<file path="src/rtl/shift_seq_pkg.sv">
// Shared encodings for the shift sequencer: command modes and controller states.
package shift_seq_pkg;

  localparam logic [1:0] MODE_LOAD    = 2'b00;
  localparam logic [1:0] MODE_SHIFT   = 2'b01;
  localparam logic [1:0] MODE_RING    = 2'b10;
  localparam logic [1:0] MODE_JOHNSON = 2'b11;

  typedef enum logic [1:0] {
    ST_IDLE = 2'b00,
    ST_LOAD = 2'b01,
    ST_RUN  = 2'b10,
    ST_DONE = 2'b11
  } state_t;

endpackage

</file>
<file path="src/rtl/shift_reg_core.sv">
// WIDTH-bit right-shifting register with parallel load and a registered serial output.
module shift_reg_core #(
  parameter int WIDTH = 4
) (
  input  logic             clk,
  input  logic             rst_n,
  input  logic             load,
  input  logic [WIDTH-1:0] load_val,
  input  logic             shift_en,
  input  logic             new_bit,
  output logic [WIDTH-1:0] q,
  output logic             sout
);

  // Load leaves sout untouched; only a shift updates the serial output.
  always_ff @(posedge clk or negedge rst_n) begin
    if (!rst_n) begin
      q    <= '0;
      sout <= 1'b0;
    end else if (load) begin
      q <= load_val;
    end else if (shift_en) begin
      q    <= {new_bit, q[WIDTH-1:1]};
      sout <= q[0];
    end
  end

endmodule

</file>
<file path="src/rtl/shift_seq_ctrl.sv">
// Command-driven shift sequencer: accepts LOAD/SHIFT/RING/JOHNSON commands and
// steps the shift_reg_core datapath for the requested number of edges.
module shift_seq_ctrl
  import shift_seq_pkg::*;
#(
  parameter int WIDTH = 4,
  parameter int CNTW  = 4
) (
  input  logic             clkIn,
  input  logic             rstN,
  input  logic             cmdValid,
  output logic             cmdReady,
  input  logic [1:0]       cmdMode,
  input  logic [CNTW-1:0]  cmdSteps,
  input  logic [WIDTH-1:0] cmdData,
  input  logic             sinIn,
  input  logic             abortIn,
  output logic [WIDTH-1:0] data,
  output logic             dout,
  output logic             busy,
  output logic             doneOut
);

  localparam logic [CNTW:0] CNT_ONE  = (CNTW+1)'(1);
  localparam logic [CNTW:0] CNT_FULL = {1'b1, {CNTW{1'b0}}};

  state_t           state, state_nxt;
  logic [1:0]       mode_q;
  logic [CNTW:0]    cnt;
  logic [WIDTH-1:0] ld_data;
  logic             accept, do_load, do_shift, new_bit;

  assign accept   = cmdValid && (state == ST_IDLE);
  assign do_load  = (state == ST_LOAD) && !abortIn;
  assign do_shift = (state == ST_RUN)  && !abortIn;

  always_ff @(posedge clkIn or negedge rstN) begin
    if (!rstN) begin
      state  <= ST_IDLE;
      mode_q <= MODE_LOAD;
      cnt    <= '0;
    end else begin
      state <= state_nxt;
      if (accept) begin
        mode_q <= cmdMode;
        cnt    <= (cmdSteps == '0) ? CNT_FULL : {1'b0, cmdSteps};
      end else if (do_shift) begin
        cnt <= cnt - CNT_ONE;
      end
    end
  end

  // Load value is only consumed in LOAD, which always follows an accept.
  always_ff @(posedge clkIn) begin
    if (accept) ld_data <= cmdData;
  end

  always_comb begin
    state_nxt = state;
    case (state)
      ST_IDLE: if (cmdValid) state_nxt = (cmdMode == MODE_LOAD) ? ST_LOAD : ST_RUN;
      ST_LOAD: state_nxt = abortIn ? ST_IDLE : ST_DONE;
      ST_RUN: begin
        if (abortIn)            state_nxt = ST_IDLE;
        else if (cnt == CNT_ONE) state_nxt = ST_DONE;
      end
      ST_DONE: state_nxt = ST_IDLE;
      default: state_nxt = ST_IDLE;
    endcase
  end

  always_comb begin
    new_bit = sinIn;
    case (mode_q)
      MODE_RING:    new_bit = data[0];
      MODE_JOHNSON: new_bit = ~data[0];
      default:      new_bit = sinIn;
    endcase
  end

  assign cmdReady = (state == ST_IDLE);
  assign busy     = (state == ST_LOAD) || (state == ST_RUN);
  assign doneOut  = (state == ST_DONE);

  shift_reg_core #(.WIDTH(WIDTH)) u_core (
    .clk      (clkIn),
    .rst_n    (rstN),
    .load     (do_load),
    .load_val (ld_data),
    .shift_en (do_shift),
    .new_bit  (new_bit),
    .q        (data),
    .sout     (dout)
  );

endmodule

</file>
<file path="config.mk">
export PLATFORM = ihp-sg13g2
export DESIGN_NAME = shift_seq_ctrl
export DESIGN_NICKNAME = d
export VERILOG_FILES = /design/src/rtl/shift_seq_pkg.sv /design/src/rtl/shift_reg_core.sv /design/src/rtl/shift_seq_ctrl.sv
export SDC_FILE = /design/constraint.sdc
export NUM_CORES = 1
export LEC_CHECK = 0
export BUFFER_PORTS_ARGS = -buffer_cell sg13g2_buf_2
export CAP_MARGIN = 20
export CORE_MARGIN = 22
export CORE_UTILIZATION = 40
export CTS_BUF_LIST = sg13g2_buf_8
export DETAILED_ROUTE_END_ITERATION = 16
export MAX_ROUTING_LAYER = Metal4
export SYNTH_ARGS = -nofsm -noshare
export SYNTH_HDL_FRONTEND = slang
export SYNTH_SLANG_ARGS = --single-unit
</file>
<file path="constraint.sdc">
create_clock -name clkIn -period 0.95 [get_ports clkIn]
set_input_delay 0.0475 -clock clkIn [delete_from_list [all_inputs] [get_ports clkIn]]
set_output_delay 0.0475 -clock clkIn [all_outputs]
set_load 0.005 [all_outputs]
</file>
==> impl_metrics.py, run 1 <==
metrics = {
    "timing": {
        "drv_fanout": 0,
        "final_max_slew_viol_count": 0,
        "finalSetupViolCount": 0,
        "post-route-period-util_pct": 92.4,
        "maxSlewHeadroom_pct": 92.8,
        "hold_viol_final": 0,
        "hold_ws_ns": 0.0822,
        "tightest_slew_ns": 0.181,
        "grt_setup_unrepaired": "false",
        "fmax_mhz": 1140,
        "min_period_ns": 0.878,
        "fin_ws_ns": 0.0724,
        "fin_tns_setup_ns": 0,
        "fin_skew_ns": 0.00139,
    },
    "drt": {
        "drt_wl_total_mm": 3.07,
        "drtIter0Drc": 44,
        "vias": 781,
        "wl_metal4_um": 47,
        "dr.max_layer_used": "Metal4",
        "vias_per_cell": 5.74,
        "routedWlPerCell_um": 22.6,
        "firstDrtPassIters": 4,
        "postRouteAntennaNets": 0,
        "wl_metal3_mm": 1.40,
        "route.detailed.drc": 0,
        "wl_metal2_mm": 1.63,
    },
    "clock_tree": {
        "root_buffer": "buf_8",
        "postCtsHoldBufs": 0,
        "clkTransAtPathRegs_ns": 0.02,
        "cts_buffer_depth": 2,
        "clk_latency_ns": 0.14,
        "cts_buffers": 5,
        "cts_max_level": 2,
        "cts_tree": "done",
        "cts_sinks": 18,
    },
    "synthesis": {
        "syn_avg_cell_area_um2": 17.9,
        "netlist_instances": 98,
        "ys_warn_count": 1,
        "synth.distinct_cells": 28,
        "ys_ff_latch": 18,
        "syn_area_um2": 1750,
        "synth-seq-area-share_pct": 50.3,
    },
    "setup_path": {
        "crit_path_cell_trace": "buf_4, inv_2, a22oi_1, a21oi_1, a221oi_1",
        "crit_required_ns": 0.95,
        "crit_arrival_ns": 0.88,
        "worst_path_max_delay_cell": "dfrbpq_1",
        "critPathLaunchType": "register",
        "cpPeakStageDelay_ns": 0.25,
        "end_kind": "register",
        "worstSetupPathType": "reg2reg",
        "cp_max_fo": 7,
    },
    "power_and_ir_drop": {
        "peakVddDrop_mv": 10.4,
        "cellLeakagePower_nw": 141,
        "finalPower_mw": 3.33,
        "powerDensity_nw_per_um2": 1550,
    },
    "layout": {
        "drive_gt1_share_pct": 27.2,
        "final_common_cell": "buf_2",
        "layout_common_cells": "24 x buf_2, 18 x dfrbpq_1, 12 x nand2_1, 11 x mux2_1, 9 x o21ai_1",
        "fillers": 251,
        "nets": 151,
        "syn2layout_area_growth_pct": 22.4,
        "diodes": 0,
        "layout.cells.non_filler": 136,
    },
    "placement": {
        "place_inst": 129,
        "pre_cts_ws_ns": 0.0210,
        "gp_congestion": 0.626,
        "dp_hpwl_mm": 2.50,
        "numPortBuffers": 22,
    },
    "flow_run": {
        "max_cap_violations": 0,
    },
    "floorplan": {
        "die_x_um": 110,
        "die_h_um": 110,
        "tap_cells": 0,
        "ios": 23,
        "die_area_um2": 12200,
        "start_util_pct": 41.5,
        "coreArea_um2": 4230,
        "rows": 17,
    },
    "global_route": {
        "grt_pass1_vias": 830,
        "grt_use_total_pct": 5.26,
        "overflow": 0,
        "grt_pass1_wl_mm": 4.92,
        "grt_max_degree": 9,
        "antenna_found_initial": 0,
    },
    "hold_path": {
        "min_path_type": "in2reg",
    },
    "status": {
        "status": "completed",
    },
}
[per-stage QoR]
stage               utilization, %  cell area [µm²]
detailed placement            47.6             2010
finish                        50.8             2150
global placement              47.6             2010
global route                  50.8             2150
floorplan                        -             1780
CTS                           50.6             2140
[power by group]
group	internal [mW]	total, mW	switching, mW
clock network	0.393	0.590	0.197
registers	1.53	1.75	0.212
logic	0.562	0.990	0.428
[flip-flops by register name, indices dropped and copies added (netlist names)]
signal and count:
state 2, cnt 5, ld_data 4, u_core.q 4
u_core.sout 1, mode_q 2
[logic make-up after synthesis]
| family | synth area share (%) |
|---|---|
| flops | 50.3 |
| buf+inv | 3.72 |
| compound gates | 12.7 |
| xor+xnor | 4.14 |
| mux | 11.4 |
| simple gates | 17.4 |
| other cells | 0.414 |
[cell type report]
type	count	area, µm²	area share (%)
Tie cell	4	29.0	1.35
Multi-Input combinational cell	72	800	37.2
Clock inverter	2	10.9	0.507
Sequential cell	18	882	41.0
Timing Repair Buffer	32	290	13.5
Inverter	3	18.1	0.845
Clock buffer	5	118	5.49
[worst max-delay path, delay by kind of cell, from the launching register on]
kind                   cells  cell delay [ns]
buffers and inverters      2             0.23
AOI/OAI and AO/OA          3             0.26
DFF                        1             0.25
[layer usage]
layer | vias up | global-route usage (%)
Metal1 | 432 | -
Metal2 | 339 | 9.61
Metal3 | 10 | 5.93
Metal4 | 0 | 0
Metal5 | - | -
[synth_stat cells]
master     n  area [µm²]
dfrbpq_1  18         882
nand2_1   12        87.1
mux2_1    11         200
o21ai_1    9        81.6
a22oi_1    8        86.8
nor2_1     7        50.8
a21oi_1    3        27.2
inv_1      3        16.3
xnor2_1    3        43.5
buf_2      2        18.1
nand2b_1   2        18.1
nor3_1     2        18.1
nor4_1     2        21.8
xor2_1     2        29.0
a21o_1     1        12.7
a221oi_1   1        14.5
buf_1      1        7.26
buf_8      1        23.6
nand2b_2   1        14.5
nand3_1    1        9.07
nand4_1    1        10.9
nor2_2     1        10.9
nor2b_1    1        9.07
nor2b_2    1        12.7
nor4_2     1        21.8
or2_1      1        9.07
or2_2      1        10.9
tiehi      1        7.26
[what timing repair did]
action / CTS / global route
setup buffers: 0 / 0
gates resized for setup: 0 / 3
setup endpoints to repair: 0 / 7
[worst paths after layout]
kind / start / endpoint / slack [ns] / cells after the start
setup / recovery: state[1]$_DFFE_PN0P_ / u_core.q[3]$_DFFE_PN0P_ / 0.07 / 5
setup reg to reg: state[1]$_DFFE_PN0P_ / u_core.q[3]$_DFFE_PN0P_ / 0.07 / 5
min in group asynchronous: rstN / mode_q[1]$_DFFE_PN0P_ / 0.14 / 1
hold / removal: cmdSteps[3] / cnt[3]$_DFFE_PN0P_ / 0.08 / 3
hold reg to reg: u_core.sout$_DFFE_PN0P_ / u_core.sout$_DFFE_PN0P_ / 0.32 / 1
max in group asynchronous: rstN / cnt[3]$_DFFE_PN0P_ / 0.56 / 2
(Power assumes the default switching activity.)
==> inputs of run 2 (changes only) <==
Clock period 0.95 ns to 1 ns, I/O delays scaled along.
==> run 2 against run 1 <==
Net effect:
- via count increased by 1.5%
- routed wire length increased by 5.0%
- maximum frequency decreased by 6.4%
- non-clock buffer count decreased by 2
- clock power decreased by 4.1%
- utilization decreased by 0.69 points
- clock skew about the same
- sequential cell count unchanged
- die area unchanged
- worst hold slack improved by 0.0015 ns
- critical path type unchanged
- largest power group unchanged
==> impl_metrics.py, run 2 (synthesis gave the netlist of run 1 again) <==
metrics = {
    "layout": {
        "largest_reg_flops": 5,
        "diodes": 0,
        "fillers": 259,
        "layout_common_cells": "25 x buf_2, 18 x dfrbpq_1, 12 x nand2_1, 11 x mux2_1, 9 x o21ai_1",
        "drive_gt1_share_pct": 26.1,
        "nets": 149,
        "fin_area_um2": 2120,
        "top_register": "cnt",
        "reg_top3": "cnt (5), ld_data (4), u_core.q (4)",
        "layout.cells.non_filler": 134,
        "syn2layout_area_growth_pct": 20.8,
        "final_common_cell": "buf_2",
    },
    "drt": {
        "firstDrtPassIters": 4,
        "drtIter0Drc": 56,
        "postRouteAntennaNets": 0,
        "vias": 793,
        "vias_per_cell": 5.92,
        "drt_wl_total_mm": 3.23,
        "routedWlPerCell_um": 24.1,
        "route.detailed.drc": 0,
    },
    "clock_tree": {
        "cts_buffers": 5,
        "cts_max_level": 2,
        "clk_latency_ns": 0.14,
        "root_buffer": "buf_8",
        "cts_sinks": 18,
        "postCtsSetupRepairBufs": 0,
        "clkTransAtPathRegs_ns": 0.03,
        "cts_tree": "done",
        "cts_buffer_depth": 2,
        "postCtsHoldBufs": 0,
    },
    "setup_path": {
        "end_kind": "register",
        "ff2ff_setup_slack_ns": 0.06,
        "reg2regPathDepth": 5,
        "critPathLaunchType": "register",
        "cp_max_fo": 7,
        "crit_arrival_ns": 0.93,
        "worstSetupPathType": "reg2reg",
        "crit_required_ns": 1.00,
    },
    "power_and_ir_drop": {
        "cellLeakagePower_nw": 141,
        "finalPower_mw": 3.14,
        "peakVddDrop_mv": 6.65,
        "powerDensity_nw_per_um2": 1480,
    },
    "floorplan": {
        "rows": 17,
        "die_h_um": 110,
        "coreArea_um2": 4230,
        "die_x_um": 110,
        "start_util_pct": 41.5,
        "tap_cells": 0,
        "ios": 23,
        "die_area_um2": 12200,
    },
    "status": {
        "status": "completed",
    },
    "timing": {
        "maxSlewHeadroom_pct": 92.9,
        "finalSetupViolCount": 0,
        "fin_ws_ns": 0.0619,
        "fin_skew_ns": 0.00162,
        "fmax_mhz": 1070,
        "tightest_slew_ns": 0.178,
        "drv_fanout": 0,
        "hold_viol_final": 0,
        "fin_tns_setup_ns": 0,
        "grt_setup_unrepaired": "false",
        "min_period_ns": 0.938,
        "final_max_slew_viol_count": 0,
        "post-route-period-util_pct": 93.8,
    },
    "placement": {
        "dp_hpwl_mm": 2.57,
        "place_inst": 127,
        "numPortBuffers": 22,
        "pre_cts_ws_ns": 0.0238,
        "gp_congestion": 0.633,
        "place_area_um2": 1990,
    },
    "hold_path": {
        "holdPathStages": 3,
        "min_path_type": "in2reg",
    },
    "flow_run": {
        "max_cap_violations": 0,
    },
    "global_route": {
        "overflow": 0,
        "grt_pass1_vias": 835,
        "grt_max_degree": 8,
        "grt_pass1_wl_mm": 5.08,
        "grt_use_total_pct": 5.49,
        "antenna_found_initial": 0,
    },
}
==> run 2: changes by cell type in the layout (fill, tap and decap cells not counted) <==
cell / before / now
buf_1: 6 / 5
buf_2: 24 / 25
buf_4: 2 / 0
inv_1: 4 / 5
inv_2: 1 / 0
==> run 2: stage by stage <==
stage / utilization, % / hold WS, ns
floorplan: - / 0.146
global placement: 47.1 / 0.222
detailed placement: 47.1 / 0.228
CTS: 50.1 / 0.0813
global route: 50.2 / 0.0926
finish: 50.2 / 0.0837
==> run 2: layout make-up <==
type                    count  area, µm²  area share [%]
tie cells                   4       29.0            1.37
clock buffers               5        118            5.57
flip-flops and latches     18        882            41.6
inverters                   3       16.3           0.771
repair buffers             30        263            12.4
multi-input cells          72        800            37.8
clock inverters             2       10.9           0.514
==> run 2: path summary, 6_finish.rpt <==
| path | to | start |
|---|---|---|
| max | u_core.q[3]$_DFFE_PN0P_ | state[1]$_DFFE_PN0P_ |
| max reg2reg | u_core.q[3]$_DFFE_PN0P_ | state[1]$_DFFE_PN0P_ |
| max in group asynchronous | cnt[3]$_DFFE_PN0P_ | rstN |
| min reg2reg | u_core.sout$_DFFE_PN0P_ | u_core.sout$_DFFE_PN0P_ |
| min | cnt[1]$_DFFE_PN0P_ | cmdSteps[1] |
| min in group asynchronous | mode_q[0]$_DFFE_PN0P_ | rstN |
==> run 2: metal layers <==
layer	routed length, µm	global-route usage (%)	vias up	part of all wire (%)
Metal5	0	-	-	0
Metal4	35	0	0	1.1
Metal3	1440	6.14	7	45
Metal2	1750	10.1	356	54
Metal1	-	-	430	-
==> run 2: timing repair <==
action                                 in CTS  in global routing
gates resized for setup                     0                  1
setup endpoints to repair                   0                  4
endpoints found under the hold margin       0                  0
==> run 2: worst max-delay path: stages, from the launching register on <==
cell and delay (ns):
dfrbpq_1 0.25, buf_2 0.15, inv_1 0.12, a22oi_1 0.11, a21oi_1 0.08, a221oi_1 0.09
==> run 2: report_power, final <==
part           internal, mW  switching [mW]
Clock                 0.373           0.192
Sequential             1.46           0.200
Combinational         0.510           0.412
==> inputs of run 3 (changes only) <==
Settings changed: CORE_MARGIN 22 to 20, SYNTH_HIERARCHICAL set to 1.
==> run 3 against run 2 <==
Net effect:
- critical path depth shrank 1
- critical endpoint is now u_core/q[3]$_DFFE_PN0P_
- first-iteration DRC count fell by 41%
- highest routed layer unchanged
- total power fell by 4.3%
- register-to-register slack about the same
- largest cell class unchanged
==> impl_metrics.py, run 3 <==
metrics = {
    "power_and_ir_drop": {
        "p_sw_mw": 0.684,
        "comb_power_share_pct": 26.1,
        "seqPwrFrac_pct": 54.7,
        "peakVddDrop_mv": 8.46,
        "finalPower_mw": 3.01,
        "pwr-share-clk_pct": 19.1,
        "p_int_mw": 2.32,
        "p_sw_share_pct": 22.7,
        "cellLeakagePower_nw": 121,
        "powerDensity_nw_per_um2": 1480,
    },
    "synthesis": {
        "ys_ff_latch": 18,
        "synth_area_leaders": "dfrbpq_1 54%, mux2_1 16%, o21ai_1 3.3%",
        "yosysMostFrequentCell": "dfrbpq_1",
        "synth-seq-area-share_pct": 53.9,
        "synth.distinct_cells": 24,
        "synth_top_area_share_pct": 53.9,
        "netlist_instances": 79,
        "yosys.area.top_type": "dfrbpq_1",
        "syn_avg_cell_area_um2": 20.7,
        "ys_warn_count": 4,
        "ys_top_cells_by_count": "18 x dfrbpq_1, 14 x mux2_1, 6 x o21ai_1, 5 x nor2_1, 4 x nand2_1",
        "syn_area_um2": 1630,
        "synth_ff_type": "dfrbpq_1",
    },
    "hold_path": {
        "min_path_type": "in2reg",
    },
    "setup_path": {
        "worst_path_max_delay_cell": "dfrbpq_2",
        "worstSetupPathType": "reg2reg",
        "crit_arrival_ns": 0.95,
        "cp_max_fo": 6,
        "end_kind": "register",
        "cpPeakStageDelay_ns": 0.22,
        "crit_required_ns": 1.02,
        "crit_path_cell_trace": "nor2b_2, nor2b_1, buf_1, mux2_1",
        "critPathLaunchType": "register",
    },
    "global_route": {
        "overflow": 0,
        "grt_pass1_vias": 704,
        "grt_pass1_wl_mm": 4.63,
        "antenna_found_initial": 0,
        "grt_use_total_pct": 5.89,
        "grt_max_degree": 9,
    },
    "placement": {
        "numPortBuffers": 22,
        "place_inst": 112,
        "place_area_um2": 1900,
        "gp_congestion": 0.633,
        "dp_hpwl_mm": 2.25,
    },
    "timing": {
        "grt_setup_unrepaired": "false",
        "fin_skew_ns": 0.00231,
        "finalSetupViolCount": 0,
        "tightest_slew_ns": 0.158,
        "fin_tns_setup_ns": 0,
        "maxSlewHeadroom_pct": 93.7,
        "hold_viol_final": 0,
        "final_max_slew_viol_count": 0,
        "fmax_mhz": 1080,
        "drv_fanout": 0,
        "min_period_ns": 0.926,
        "post-route-period-util_pct": 92.6,
    },
    "layout": {
        "largest_reg_flops": 5,
        "layout.cells.non_filler": 119,
        "reg_top3": "cnt (5), ld_data (4), u_core/q (4)",
        "layout_common_cells": "24 x buf_2, 17 x dfrbpq_1, 14 x mux2_1, 8 x buf_1, 6 x o21ai_1",
        "multi_input_area_um2": 711,
        "fillers": 233,
        "diodes": 0,
        "drive_gt1_share_pct": 31.1,
        "seqCellArea_um2": 884,
        "fin_area_um2": 2040,
        "top_register": "cnt",
        "final_common_cell": "buf_2",
        "nets": 134,
        "syn2layout_area_growth_pct": 24.5,
    },
    "drt": {
        "wl_metal4_um": 10,
        "firstDrtPassIters": 4,
        "postRouteAntennaNets": 0,
        "drtIter0Drc": 33,
        "vias_per_cell": 5.45,
        "wl_metal3_mm": 1.15,
        "wl_metal2_mm": 1.76,
        "vias": 649,
        "route.detailed.drc": 0,
        "routedWlPerCell_um": 24.6,
        "dr.max_layer_used": "Metal4",
        "drt_wl_total_mm": 2.92,
    },
    "clock_tree": {
        "clkTransAtPathRegs_ns": 0.03,
        "clk_latency_ns": 0.14,
        "cts_sinks": 18,
        "postCtsSetupRepairBufs": 0,
        "root_buffer": "buf_8",
        "cts_buffers": 5,
        "cts_buffer_depth": 2,
        "cts_max_level": 2,
        "cts_tree": "done",
    },
    "status": {
        "status": "completed",
    },
    "floorplan": {
        "rows": 16,
        "die_h_um": 104,
        "ios": 23,
        "start_util_pct": 42.7,
        "coreArea_um2": 3830,
        "die_area_um2": 10800,
        "tap_cells": 0,
        "die_x_um": 104,
    },
    "flow_run": {
        "max_cap_violations": 0,
    },
}
run 3: cell count changes in the layout (fill, tap and decap cells not counted), moves of 2 or more:
cell / delta
nor2b_2: +2
o21ai_1: -3
nand2_1: -8
nor2_1: -2
mux2_2: +2
a22oi_1: -7
inv_1: -3
buf_1: +3
nor3_1: -2
mux2_1: +3
run 3: final timing paths:
| check | start | to | slack (ns) | depth (start not counted) |
|---|---|---|---|---|
| setup / recovery | state[0]$_DFFE_PN0P_ | u_core/q[3]$_DFFE_PN0P_ | 0.07 | 4 |
| hold / removal | cmdSteps[1] | cnt[1]$_DFFE_PN0P_ | 0.08 | 3 |
| setup reg to reg | state[0]$_DFFE_PN0P_ | u_core/q[3]$_DFFE_PN0P_ | 0.07 | 4 |
| hold reg to reg | cnt[3]$_DFFE_PN0P_ | cnt[3]$_DFFE_PN0P_ | 0.31 | 2 |
| max in group asynchronous | rstN | cnt[2]$_DFFE_PN0P_ | 0.64 | 2 |
| min in group asynchronous | rstN | state[1]$_DFFE_PN0P_ | 0.15 | 1 |
run 3: metal layers:
metal,vias up,global-route usage [%]
Metal5,-,-
Metal4,0,0
Metal3,4,5.72
Metal2,279,12.0
Metal1,366,-
run 3: power groups by stage:
| stage | clock network (mW) | logic [mW] | registers (mW) |
|---|---|---|---|
| final | 0.576 | 0.786 | 1.65 |
| after global routing | 0.621 | 0.858 | 1.69 |
| after CTS | 0.583 | 0.787 | 1.66 |
| after detailed placement | 0 | 0.779 | 1.66 |
| after global placement | 0 | 0.764 | 1.65 |
| after floorplan | 0 | 0.573 | 1.59 |
run 3: cell families (layout without fill, tap and decap cells):
| logic type | after synthesis | in the layout | synth area share, % |
|---|---|---|---|
| XOR/XNOR | 6 | 6 | 5.33 |
| other | 1 | 4 | 0.444 |
| multiplexers | 16 | 16 | 18.0 |
| AO/OA/AOI/OAI | 10 | 10 | 5.66 |
| flip-flops | 18 | 18 | 53.9 |
| buffers and inverters | 3 | 40 | 2.33 |
| AND/OR/NAND/NOR | 25 | 25 | 14.3 |
run 3: what timing repair did:
item	CTS	global route
hold buffers	0	0
gates resized for setup	0	3
endpoints found under the setup margin	0	6
run 3: worst max-delay path, delay by kind of cell, from the launching register on:
family / cells / cell delay, ns
AND/OR/NAND/NOR: 2 / 0.29
flip-flops: 1 / 0.22
multiplexers: 1 / 0.17
buffers and inverters: 1 / 0.13
run 3: layout make-up:
cell class / count / share of cell area, %
clock buffers: 5 / 5.79
repair buffers: 32 / 13.5
multi-input cells: 57 / 34.9
flip-flops and latches: 18 / 43.4
clock inverters: 2 / 0.535
inverters: 1 / 0.357
tie cells: 4 / 1.43
run 3: metrics by stage:
stage	util [%]	hold slack [ns]	setup WS, ns
after floorplan	-	0.146	0.00651
after CTS	52.9	0.0758	0.00473
after global placement	49.6	0.221	0.0455
after global routing	53.1	0.0714	0.00345
after detailed placement	49.6	0.225	0.0222
final	53.1	0.0765	0.0742
